==> src/rtl/mux_scan_pkg.sv <==
// Shared types and sizes for the 8:1 multiplexer scan tester.
package mux_scan_pkg;

   localparam int NUM_CH      = 8;
   localparam int SEL_W       = 3;
   localparam int SYNC_STAGES = 2;

   typedef enum logic [2:0] {
      S_IDLE,
      S_SETUP,
      S_SETTLE,
      S_SAMPLE,
      S_GAP,
      S_DONE
   } state_t;

   // Result of a set-bit search; wrap=1 means no qualifying bit was found.
   typedef struct packed {
      logic             wrap;
      logic [SEL_W-1:0] idx;
   } sel_t;

endpackage

==> src/rtl/sync_2ff.sv <==
// Single-bit synchronizer for the asynchronous DUT Y output, cleared by rst.
module sync_2ff
   import mux_scan_pkg::*;
(
   input  logic clk,
   input  logic rst,
   input  logic d,
   output logic q
);

   logic [SYNC_STAGES-1:0] sr_p0;

   always_ff @(posedge clk or posedge rst) begin
      if (rst) begin
         sr_p0 <= '0;
      end else begin
         sr_p0 <= {sr_p0[SYNC_STAGES-2:0], d};
      end
   end

   assign q = sr_p0[SYNC_STAGES-1];

endmodule

==> src/rtl/mux_scan_tester.sv <==
// Scan controller that walks an external 8:1 mux over the enabled channels in a
// true-pattern and an inverted-pattern phase and records per-channel mismatches.
module mux_scan_tester
   import mux_scan_pkg::*;
#(
   parameter int SETTLE = 2,
   parameter int HOLD   = 1
) (
   input  logic              clk,
   input  logic              rst,
   input  logic              start,
   input  logic              abort,
   input  logic [NUM_CH-1:0] pattern,
   input  logic [NUM_CH-1:0] chan_mask,
   input  logic              y_in,
   output logic              dut_en,
   output logic [SEL_W-1:0]  dut_a,
   output logic [NUM_CH-1:0] dut_d,
   output logic              busy,
   output logic              done,
   output logic              pass,
   output logic [NUM_CH-1:0] fail_map
);

   // EN stays high for the settle window plus the synchronizer latency.
   localparam int SETTLE_CYC = SETTLE + SYNC_STAGES;
   localparam int TMR_MAX    = (SETTLE_CYC > HOLD) ? SETTLE_CYC : HOLD;
   localparam int TMR_W      = $clog2(TMR_MAX + 1);

   state_t            state;
   logic              phase;
   logic [SEL_W-1:0]  ch;
   logic [TMR_W-1:0]  tmr;
   logic [NUM_CH-1:0] pat_q;
   logic [NUM_CH-1:0] mask_q;
   logic              y_sync;
   logic [NUM_CH-1:0] pat_cur;
   sel_t              start_sel;
   sel_t              lo_sel;
   sel_t              up_sel;

   function automatic sel_t next_set(input logic [NUM_CH-1:0] mask,
                                     input logic [SEL_W-1:0]  cur,
                                     input logic              from_lsb);
      sel_t r;
      r.wrap = 1'b1;
      r.idx  = '0;
      // Descending scan so the lowest qualifying bit is the one that sticks.
      for (int i = NUM_CH - 1; i >= 0; i--) begin
         if (mask[i] && (from_lsb || (i > int'(cur)))) begin
            r.wrap = 1'b0;
            r.idx  = SEL_W'(i);
         end
      end
      return r;
   endfunction

   sync_2ff u_sync (
      .clk (clk),
      .rst (rst),
      .d   (y_in),
      .q   (y_sync)
   );

   assign start_sel = next_set(chan_mask, '0, 1'b1);
   assign lo_sel    = next_set(mask_q, '0, 1'b1);
   assign up_sel    = next_set(mask_q, ch, 1'b0);
   assign pat_cur   = phase ? ~pat_q : pat_q;
   assign busy      = (state != S_IDLE);

   always_ff @(posedge clk or posedge rst) begin
      if (rst) begin
         state    <= S_IDLE;
         phase    <= 1'b0;
         ch       <= '0;
         tmr      <= '0;
         pat_q    <= '0;
         mask_q   <= '0;
         dut_en   <= 1'b0;
         dut_a    <= '0;
         dut_d    <= '0;
         done     <= 1'b0;
         pass     <= 1'b0;
         fail_map <= '0;
      end else begin
         done <= 1'b0;
         if (abort && (state != S_IDLE)) begin
            state  <= S_IDLE;
            dut_en <= 1'b0;
            pass   <= 1'b0;
         end else begin
            unique case (state)
               S_IDLE: begin
                  if (start) begin
                     pat_q    <= pattern;
                     mask_q   <= chan_mask;
                     fail_map <= '0;
                     pass     <= 1'b0;
                     phase    <= 1'b0;
                     if (!start_sel.wrap) begin
                        ch     <= start_sel.idx;
                        dut_a  <= start_sel.idx;
                        dut_d  <= pattern;
                        dut_en <= 1'b0;
                        state  <= S_SETUP;
                     end else begin
                        // Nothing to test: report an immediate clean pass.
                        state <= S_DONE;
                        done  <= 1'b1;
                        pass  <= 1'b1;
                     end
                  end
               end
               S_SETUP: begin
                  dut_en <= 1'b1;
                  tmr    <= '0;
                  state  <= S_SETTLE;
               end
               S_SETTLE: begin
                  if (tmr == TMR_W'(SETTLE_CYC - 1)) begin
                     state <= S_SAMPLE;
                  end else begin
                     tmr <= tmr + 1'b1;
                  end
               end
               S_SAMPLE: begin
                  if (y_sync != dut_d[ch]) begin
                     fail_map[ch] <= 1'b1;
                  end
                  dut_en <= 1'b0;
                  tmr    <= '0;
                  state  <= S_GAP;
               end
               S_GAP: begin
                  if (tmr == TMR_W'(HOLD - 1)) begin
                     if (!up_sel.wrap) begin
                        ch    <= up_sel.idx;
                        dut_a <= up_sel.idx;
                        dut_d <= pat_cur;
                        state <= S_SETUP;
                     end else if (!phase) begin
                        phase <= 1'b1;
                        ch    <= lo_sel.idx;
                        dut_a <= lo_sel.idx;
                        dut_d <= ~pat_q;
                        state <= S_SETUP;
                     end else begin
                        // fail_map already includes the last sample (HOLD >= 1).
                        state <= S_DONE;
                        done  <= 1'b1;
                        pass  <= (fail_map == '0);
                     end
                  end else begin
                     tmr <= tmr + 1'b1;
                  end
               end
               S_DONE: begin
                  state <= S_IDLE;
               end
               default: begin
                  state <= S_IDLE;
               end
            endcase
         end
      end
   end

endmodule
==> config.mk <==
export PLATFORM = ihp-sg13g2
export DESIGN_NAME = mux_scan_tester
export DESIGN_NICKNAME = d
export VERILOG_FILES = /design/src/rtl/mux_scan_pkg.sv /design/src/rtl/sync_2ff.sv /design/src/rtl/mux_scan_tester.sv
export SDC_FILE = /design/constraint.sdc
export NUM_CORES = 1
export LEC_CHECK = 0
export BUFFER_PORTS_ARGS = -buffer_cell sg13g2_buf_2
export CAP_MARGIN = 20
export CORE_MARGIN = 17
export CORE_UTILIZATION = 45
export DETAILED_ROUTE_END_ITERATION = 8
export GPL_ROUTABILITY_DRIVEN = 0
export PLACE_DENSITY_LB_ADDON = 0.1
export RECOVER_POWER = 100
export SETUP_SLACK_MARGIN = 0.2
export SLEW_MARGIN = 20
export SYNTH_ARGS = -nofsm -noshare
export SYNTH_HDL_FRONTEND = slang
export SYNTH_SLANG_ARGS = --single-unit
==> constraint.sdc <==
create_clock -name clk -period 3.2 [get_ports clk]
set_input_delay 0.16 -clock clk [delete_from_list [all_inputs] [get_ports clk]]
set_output_delay 0.16 -clock clk [all_outputs]
set_load 0.02 [all_outputs]
==> run metrics, run 1 <==
reg-to-reg endpoint=dut_d[1]$_DFFE_PP0P_; Worst Min Path Start=pattern[2]; DRT Wirelength=9160 µm; # DRC=0; Die ar.=0.0187 mm²; Hold Path Stages=3; number of I/O pins=44; # port buffers=43; top cells by count, synth=dfrbpq_1, nor2_1, o21ai_1; synthesized instance count=299; CTS Sinks=47; fraction of the mapped netlist area in simple logic gates=22.3%; Resize count post-CTS=0; hold-critical path endpoint=pat_q[2]$_DFFE_PP0P_; Pleak=0.319 µW; largest net degree at the start of global routing=9; area of the multi-input gates=0.00224 mm²; routed vias=2353; Worst EP required=3.30 ns; dpl cells=348; Root Buffer=buf_4; DRT Metal2 WL=4580 µm; GRT overflow=0; Initial Utilization=47.3%; XOR/XNOR share of the synthesized area=0.916%; crit path capture type=flip-flop; setup_tns=0 ns; CTS max path bufs=2; most common cell in the netlist=dfrbpq_1; CORE AREA=0.0100 mm²; crit path time final=1.97 ns; Detailed Routing Iterations Pass 1=4; Vias per Instance=6.55; status=complete, no violations; Synth area leader=dfrbpq_1; Primary FF master, synth=dfrbpq_1; Final Skew=0.00378 ns; share of cells above drive strength 1=8.08%; Synth Warn #=1; distinct cell type count after synthesis=28; reg-to-reg slack, setup=1.23 ns; CTS clk-pin slew, worst paths=0.05 ns; fmax=509 MHz; Metal3 wire len=4340 µm; Detail Placement HPWL=7240 µm; CTS tree=done; cts bufs inserted=9; hold crit path type=in2reg; area share of the largest cell type after synthesis=48.4%; critical path type=reg2reg; Setup Viol. Count Final=0; antenna violations before repair=0; mux contribution to synthesized area=7.33%; # fillers=593; worst vdd ir=5.16 mV; CP Data Arrival Time=2.07 ns; syn_area_per_cell=15.9 µm²; Mapped Area=0.00476 mm²; r2r startpoint=state[1]$_DFFE_PP0P_; Slew @ Worst Pin=0.426 ns; Clock Latency Late Sink=0.22 ns; Nets=381; Tot GR Track Use=6.73%; H-Tree Depth=3; Slew headroom=83.0%; worst-case reg-to-reg path depth=10; Area Overhead vs Synth=10.8%; syn nets=320; worst-path fanout max=8; crit path launch type=flip-flop; wire length per cell=25.5 µm; post-synthesis sequential area ratio=48.4%; post-route non-filler standard cell count=359; post-CTS repair timing setup buffer count=0; vias in the first global route=2319; Compound-Gate Fraction of Synth Area=16.8%; die width=137 µm; Final period util=61.4%; # rows=26; final slew viol count=0; Reg area=0.00230 mm²; DR iter-0 viols=174; Well Taps=0; final-report hold violation count=0; largest family of logic cells by synthesized area=simple AND/OR/NAND/NOR gates; first-pass GRT wire length=14600 µm; max cap viols=0; diode count=0; overall die height=137 µm; RSZ-0062 raised after global routing=false; max-fanout violation count=0; Antenna Violating Nets Remaining=0; DR WL Metal4=238 µm; PD cells=406 mW/mm²; flops & latches, synth=47; Area contributors post-synth=dfrbpq_1, o21ai_1, nor2_1
==> cell usage in the layout (no fill, tap or decap), drive strengths merged <==
| cell type | Yosys | routed |
|---|---|---|
| buf | 17 | 75 |
| dfrbpq | 47 | 47 |
| nor2 | 38 | 38 |
| o21ai | 36 | 36 |
| nand2 | 30 | 30 |
| a21oi | 22 | 22 |
| nor3 | 16 | 16 |
| mux2 | 15 | 15 |
| inv | 10 | 11 |
| a221oi | 10 | 10 |
| nand2b | 7 | 7 |
| and2 | 7 | 7 |
| or2 | 6 | 6 |
| nor2b | 6 | 6 |
| nor4 | 6 | 6 |
| a22oi | 6 | 6 |
| a21o | 5 | 5 |
| nand3 | 4 | 4 |
| mux4 | 2 | 2 |
| xor2 | 2 | 2 |
| nand4 | 2 | 2 |
| and4 | 2 | 2 |
| nand3b | 1 | 1 |
| xnor2 | 1 | 1 |
| and3 | 1 | 1 |
| dlygate4sd3 | 0 | 1 |
==> critical path, cell delays in order (launching register included) <==
cell and delay (ns):
dfrbpq_1 0.22, buf_1 0.14, buf_1 0.16, nor2_1 0.10, and2_1 0.16, and2_1 0.13, a221oi_1 0.39, buf_1 0.24
buf_1 0.18, nor2_1 0.06, a21oi_1 0.06
==> registers in the layout, summed over array words and instances (netlist names) <==
| register | flops |
|---|---|
| tmr | 3 |
| ch | 3 |
| done | 1 |
| mask_q | 8 |
| state | 3 |
| dut_d | 8 |
| dut_en | 1 |
| phase | 1 |
| pass | 1 |
| fail_map | 8 |
| pat_q | 8 |
| u_sync.sr_p0 | 2 |
==> per-layer routing <==
layer	vias to the layer above	global-route usage (%)	share of wire, %
Metal5	-	0	0
Metal2	1081	16.5	50
Metal3	54	11.0	47
Metal4	0	0	2.6
Metal1	1218	-	-
==> stage by stage <==
step / setup slack, ns / hold slack, ns / total power, µW / cell area, µm² / util [%]
final: 1.23 / 0.109 / 2140 / 5270 / 52.4
after global routing: 1.01 / 0.101 / 2270 / 5270 / 52.4
after CTS: 1.23 / 0.00566 / 2170 / 5300 / 52.8
after detailed placement: 1.25 / 0.190 / 1940 / 5170 / 51.4
after global placement: 1.35 / 0.188 / 1940 / 5170 / 51.4
after floorplan: 1.89 / 0.184 / 1730 / 4760 / -
==> cells by family (layout without fill, tap and decap cells) <==
group	Yosys count	count (layout)
buf+inv	27	87
flops	47	47
mux	17	17
xor+xnor	3	3
compound gates	79	79
simple gates	126	126
==> worst max-delay path by stage <==
| stage | startpoint | endpoint | slack (ns) |
|---|---|---|---|
| floorplan | ch[0]$_DFFE_PP0P_ | ch[2]$_DFFE_PP0P_ | 1.89 |
| global placement | state[1]$_DFFE_PP0P_ | dut_d[0]$_DFFE_PP0P_ | 1.35 |
| detailed placement | state[1]$_DFFE_PP0P_ | dut_d[1]$_DFFE_PP0P_ | 1.25 |
| CTS | state[1]$_DFFE_PP0P_ | dut_d[1]$_DFFE_PP0P_ | 1.23 |
| global route | state[1]$_DFFE_PP0P_ | dut_d[1]$_DFFE_PP0P_ | 1.01 |
| finish | state[1]$_DFFE_PP0P_ | dut_d[1]$_DFFE_PP0P_ | 1.23 |
==> final cells by class <==
cell class | count | area share, %
Timing Repair Buffer | 67 | 10.1
Clock buffer | 9 | 2.48
Inverter | 10 | 1.03
Multi-Input combinational cell | 225 | 42.6
Sequential cell | 47 | 43.7
Clock inverter | 1 | 0.103
==> power by group <==
| group | switching, µW | total (µW) | internal, µW |
|---|---|---|---|
| combinational | 406 | 710 | 304 |
| sequential | 127 | 1200 | 1070 |
| clock | 125 | 229 | 104 |
==> timing repair <==
action / in CTS / in global routing
hold buffers: 0 / 1
setup endpoints to repair: 0 / 0
hold endpoints to repair: 0 / 1
Power figures use the tool's default switching activity.
==> run 2: changes to the inputs <==
clock period = 2.05 ns   (was 3.2 ns; I/O delays follow)
==> run 2 against run 1 <==
  * Non-clock buffer count grew 3
  * Routed wire length is 0.55% higher
  * Critical path depth is 3 lower
  * Largest cell class unchanged
==> run metrics, run 2 (synthesis results as in run 1) <==
max cap viols=0; pre-CTS WS=0.431 ns; antenna violations before repair=0; PD cells=634 mW/mm²; Final Worst Setup Slack=0.404 ns; hold-critical path endpoint=pat_q[2]$_DFFE_PP0P_; cts bufs inserted=9; H-Tree Depth=3; diode count=0; Util after Layout=52.7%; # port buffers=43; CP Data Arrival Time=1.76 ns; Hold Path Stages=3; max-fanout violation count=0; crit path capture type=flip-flop; routed vias=2360; Setup Viol. Count Final=0; number of I/O pins=44; share of cells above drive strength 1=8.01%; CTS max path bufs=2; status=complete, no violations; crit path time final=1.65 ns; largest net degree at the start of global routing=9; Reg area=0.00230 mm²; cts hold-fix bufs=1; worst vdd ir=4.96 mV; worst-case reg-to-reg path depth=7; fmax=607 MHz; Well Taps=0; RSZ-0062 raised after global routing=false; CTS tree=done; Detailed Routing Iterations Pass 1=4; Pleak=0.319 µW; first-pass GRT wire length=14800 µm; Slew headroom=86.5%; Nets=384; Worst EP required=2.17 ns; reg-to-reg endpoint=ch[2]$_DFFE_PP0P_; # DRC=0; Vias per Instance=6.52; Detail Placement HPWL=7250 µm; Slew @ Worst Pin=0.337 ns; wire length per cell=25.4 µm; Resize count post-CTS=0; Initial Utilization=47.3%; Clock Latency Late Sink=0.23 ns; CTS clk-pin slew, worst paths=0.05 ns; # rows=26; CTS Sinks=47; reg-to-reg slack, setup=0.40 ns; Final period util=80.3%; DRT Wirelength=9210 µm; final-report hold violation count=0; worst-path fanout max=8; Final Skew=0.00884 ns; crit path launch type=flip-flop; Antenna Violating Nets Remaining=0; hold crit path type=in2reg; GRT overflow=0; # fillers=592; post-route non-filler standard cell count=362; Area Overhead vs Synth=11.3%; Root Buffer=buf_4; area of the multi-input gates=0.00224 mm²; highest-count cells in the layout ignoring fill and taps=buf_1, dfrbpq_1, nor2_1; die width=137 µm; vias in the first global route=2381; overall die height=137 µm; setup_tns=0 ns; final slew viol count=0; r2r startpoint=ch[2]$_DFFE_PP0P_; DR iter-0 viols=157; critical path type=reg2reg; Worst Min Path Start=pattern[2]; most common cell after layout, fill and taps aside=buf_1; Die ar.=0.0187 mm²; CORE AREA=0.0100 mm²; post-CTS repair timing setup buffer count=0; Tot GR Track Use=6.89%; dpl cells=351
[run 2: changes by cell type in the layout (fill, tap and decap cells not counted), sizes merged]
cell | previous run | this run
buf | 75 | 78
[run 2: per-layer routing]
| layer | wire [µm] | global-route usage, % | vias to the layer above |
|---|---|---|---|
| Metal1 | - | - | 1218 |
| Metal2 | 4470 | 16.5 | 1090 |
| Metal3 | 4460 | 11.6 | 52 |
| Metal4 | 273 | 0 | 0 |
| Metal5 | 0 | 0 | - |
[run 2: layout make-up]
cell class	instances	share of cell area [%]
clock buffers	9	2.47
clock inverters	1	0.103
inverters	10	1.03
multi-input cells	225	42.4
flip-flops and latches	47	43.5
repair buffers	70	10.5
[run 2: worst max path at each step]
stage                           start                    to
global placement    ch[2]$_DFFE_PP0P_     ch[2]$_DFFE_PP0P_
floorplan           ch[0]$_DFFE_PP0P_     ch[2]$_DFFE_PP0P_
detailed placement  ch[2]$_DFFE_PP0P_     ch[0]$_DFFE_PP0P_
global route        ch[2]$_DFFE_PP0P_  dut_d[3]$_DFFE_PP0P_
CTS                 ch[1]$_DFFE_PP0P_     ch[0]$_DFFE_PP0P_
finish              ch[2]$_DFFE_PP0P_     ch[2]$_DFFE_PP0P_
[run 2: stage by stage]
| step | hold WS [ns] | instance area, µm² | power, µW |
|---|---|---|---|
| detailed placement | 0.188 | 5190 | 3040 |
| global route | 0.0166 | 5290 | 3570 |
| floorplan | 0.135 | 4760 | 2700 |
| CTS | 0.0275 | 5340 | 3400 |
| global placement | 0.190 | 5190 | 3040 |
| finish | 0.0338 | 5290 | 3360 |
[run 2: report_power, final]
| part | total [µW] | internal, µW | switching [µW] |
|---|---|---|---|
| sequential | 1890 | 1680 | 215 |
| clock | 362 | 163 | 198 |
| combinational | 1100 | 481 | 623 |
| total | 3360 | 2320 | 1040 |
[run 2: critical path, cell delays in order, from the launching register on]
cell      delay (ns)
dfrbpq_1        0.22
buf_1           0.16
nor2b_1         0.11
o21ai_1         0.12
and4_1          0.21
a221oi_1        0.34
buf_1           0.20
mux2_1          0.18
==> run 3: changes to the inputs <==
ABC_AREA = 1   (was default)
clock period = 1.6 ns   (was 2.05 ns; I/O delays follow)
==> run 3 against run 2 <==
  * Critical path depth rose by 4
  * Non-clock buffer count increased by 18
  * Synthesized cell count up 32%
  * Clock skew is 0.0022 ns lower
  * Power rose by 40%
  * Die area rose by 6.8%
  * First-iteration DRC count fell by 5.7%
  * Register-to-register slack worse by 0.16 ns
  * Cell count grew 33%
  * Worst hold slack got worse by 0.017 ns
==> run metrics, run 3 <==
status=complete, no violations; post-route non-filler standard cell count=481; Mapped Area=0.00519 mm²; Metal3 wire len=4330 µm; CTS max path bufs=2; distinct cell type count after synthesis=27; CP Data Arrival Time=1.48 ns; # fillers=677; dpl cells=457; final-report hold violation count=0; flops & latches, synth=47; max-fanout violation count=0; Die ar.=0.0200 mm²; number of I/O pins=44; post-synthesis sequential area ratio=44.4%; CORE AREA=0.0109 mm²; setup_tns=0 ns; # DRC=0; overall die height=141 µm; DRT Metal2 WL=5460 µm; crit path capture type=flip-flop; synthesized instance count=394; max cap viols=0; syn_area_per_cell=13.2 µm²; routed vias=2711; Detail Placement HPWL=8000 µm; CP peak stage delay=0.28 ns; CP max-delay cell=dfrbpq_1; Worst EP required=1.73 ns; worst vdd ir=19.5 mV; most common cell in the netlist=nand2_1; Root Buffer=buf_4; Pleak=0.330 µW; Primary FF master, synth=dfrbpq_1; cts bufs inserted=9; # rows=27; area share of the largest cell type after synthesis=44.4%; fmax=737 MHz; Vias per Instance=5.64; vias in the first global route=2678; # port buffers=43; hold crit path type=in2reg; largest net degree at the start of global routing=9; diode count=0; Clock Latency Late Sink=0.24 ns; top cells by count, synth=nand2_1, dfrbpq_1, nor2_1; RSZ-0062 raised after global routing=true; PD cells=795 mW/mm²; critical path type=reg2reg; Slew headroom=90.6%; Slew @ Worst Pin=0.235 ns; DR iter-0 viols=148; DR WL Metal4=206 µm; Detailed Routing Iterations Pass 1=4; worst-path fanout max=8; die width=141 µm; Final period util=84.8%; Initial Utilization=47.5%; CTS tree=done; H-Tree Depth=3; crit path launch type=flip-flop; cell mode on critical path=nand2_2; share of cells above drive strength 1=15.8%; GRT overflow=0; Final Skew=0.00664 ns; Tot GR Track Use=7.10%; CTS Sinks=47; first-pass GRT wire length=16000 µm; syn nets=415; Area Overhead vs Synth=13.6%; crit path time final=1.36 ns; wire length per cell=20.8 µm; Nets=503; antenna violations before repair=0; highest-count cells in the layout ignoring fill and taps=nand2_1, buf_1, nor2_1; CTS clk-pin slew, worst paths=0.05 ns; Synth Warn #=1; most common cell after layout, fill and taps aside=nand2_1; Well Taps=0; Area contributors post-synth=dfrbpq_1, nand2_1, nand3_1; DRT Wirelength=9990 µm; Antenna Violating Nets Remaining=0; Synth area leader=dfrbpq_1; Setup Viol. Count Final=0; final slew viol count=0; Cell Chain, Critical Path=nand3_1, nand2_2, nand2_2, nor2_1, nand2_2, nand2_2, buf_2, nand2_1, nand3_1, nand2_1, nand2_2
[run 3: cell types whose count changed after synthesis, sizes merged, moves of 5 or more]
cell / before / now
inv: 10 / 44
buf: 17 / 11
a21o: 5 / 0
nand2: 30 / 129
nor3: 16 / 7
mux2: 15 / 1
a221oi: 10 / 0
o21ai: 36 / 26
and2: 7 / 1
or2: 6 / 0
nor2: 38 / 52
nand3: 4 / 43
a21oi: 22 / 14
[run 3: worst paths after layout]
check	startpoint	end	slack, ns	depth (start not counted)
worst max-delay path	ch[2]$_DFFE_PP0P_	dut_d[6]$_DFFE_PP0P_	0.24	11
worst min register to register	u_sync.sr_p0[0]$_DFF_PP0_	u_sync.sr_p0[1]$_DFF_PP0_	0.20	0
worst min-delay path	chan_mask[5]	mask_q[5]$_DFFE_PP0P_	0.02	3
worst max register to register	ch[2]$_DFFE_PP0P_	dut_d[6]$_DFFE_PP0P_	0.24	11
max in group asynchronous	rst	mask_q[7]$_DFFE_PP0P_	0.87	4
min in group asynchronous	rst	dut_en$_DFFE_PP0P_	0.17	2
[run 3: final cells by class]
class	instances	area (µm²)	share of cell area, %
inverters	44	245	4.16
flip-flops and latches	47	2310	39.1
clock buffers	9	131	2.22
clock inverters	1	5.44	0.0923
repair buffers	88	729	12.4
multi-input cells	292	2480	42.0
[run 3: per-layer routing]
metal   GRT usage, %  share of wire, %  up-vias
Metal4             0               2.1        0
Metal1             -                 -     1467
Metal3          11.1                43       48
Metal2          18.0                55     1196
Metal5             0                 0        -
[run 3: repair_timing]
item,CTS,global route
gates resized for setup,0,10
setup buffers,0,10
hold endpoints to repair,2,2
hold buffers,2,2
setup endpoints to repair,0,22
[run 3: worst max-delay path: cells and delay by family, from the launching register on]
family	cells	cell delay, ns
buffers and inverters	1	0.12
and+or+nand+nor	10	0.84
DFF	1	0.28
[run 3: per-stage QoR]
step | utilization (%) | hold slack (ns) | instance area, µm² | power [µW] | setup slack, ns
after floorplan | - | 0.112 | 5190 | 3750 | 0.387
after global routing | 54.0 | 0.0000540 | 5890 | 5030 | 0.0998
final | 54.0 | 0.0165 | 5890 | 4690 | 0.243
after CTS | 53.2 | 0.00199 | 5820 | 4690 | 0.204
after detailed placement | 51.7 | 0.171 | 5650 | 4210 | 0.235
after global placement | 51.7 | 0.171 | 5650 | 4190 | 0.255
[run 3: logic make-up (layout without fill, tap and decap cells)]
kind of cell,Yosys count,in the layout,share of synthesized area [%]
AND/OR/NAND/NOR,248,248,39.7
buffers and inverters,55,142,7.90
flip-flops,47,47,44.4
AO/OA/AOI/OAI,42,42,7.41
XOR/XNOR,1,1,0.280
multiplexers,1,1,0.350
[run 3: power by group]
group,internal [µW],switching (µW),total (µW)
Sequential,2180,204,2380
Clock,209,264,474
Combinational,687,1150,1840
Total,3070,1620,4690
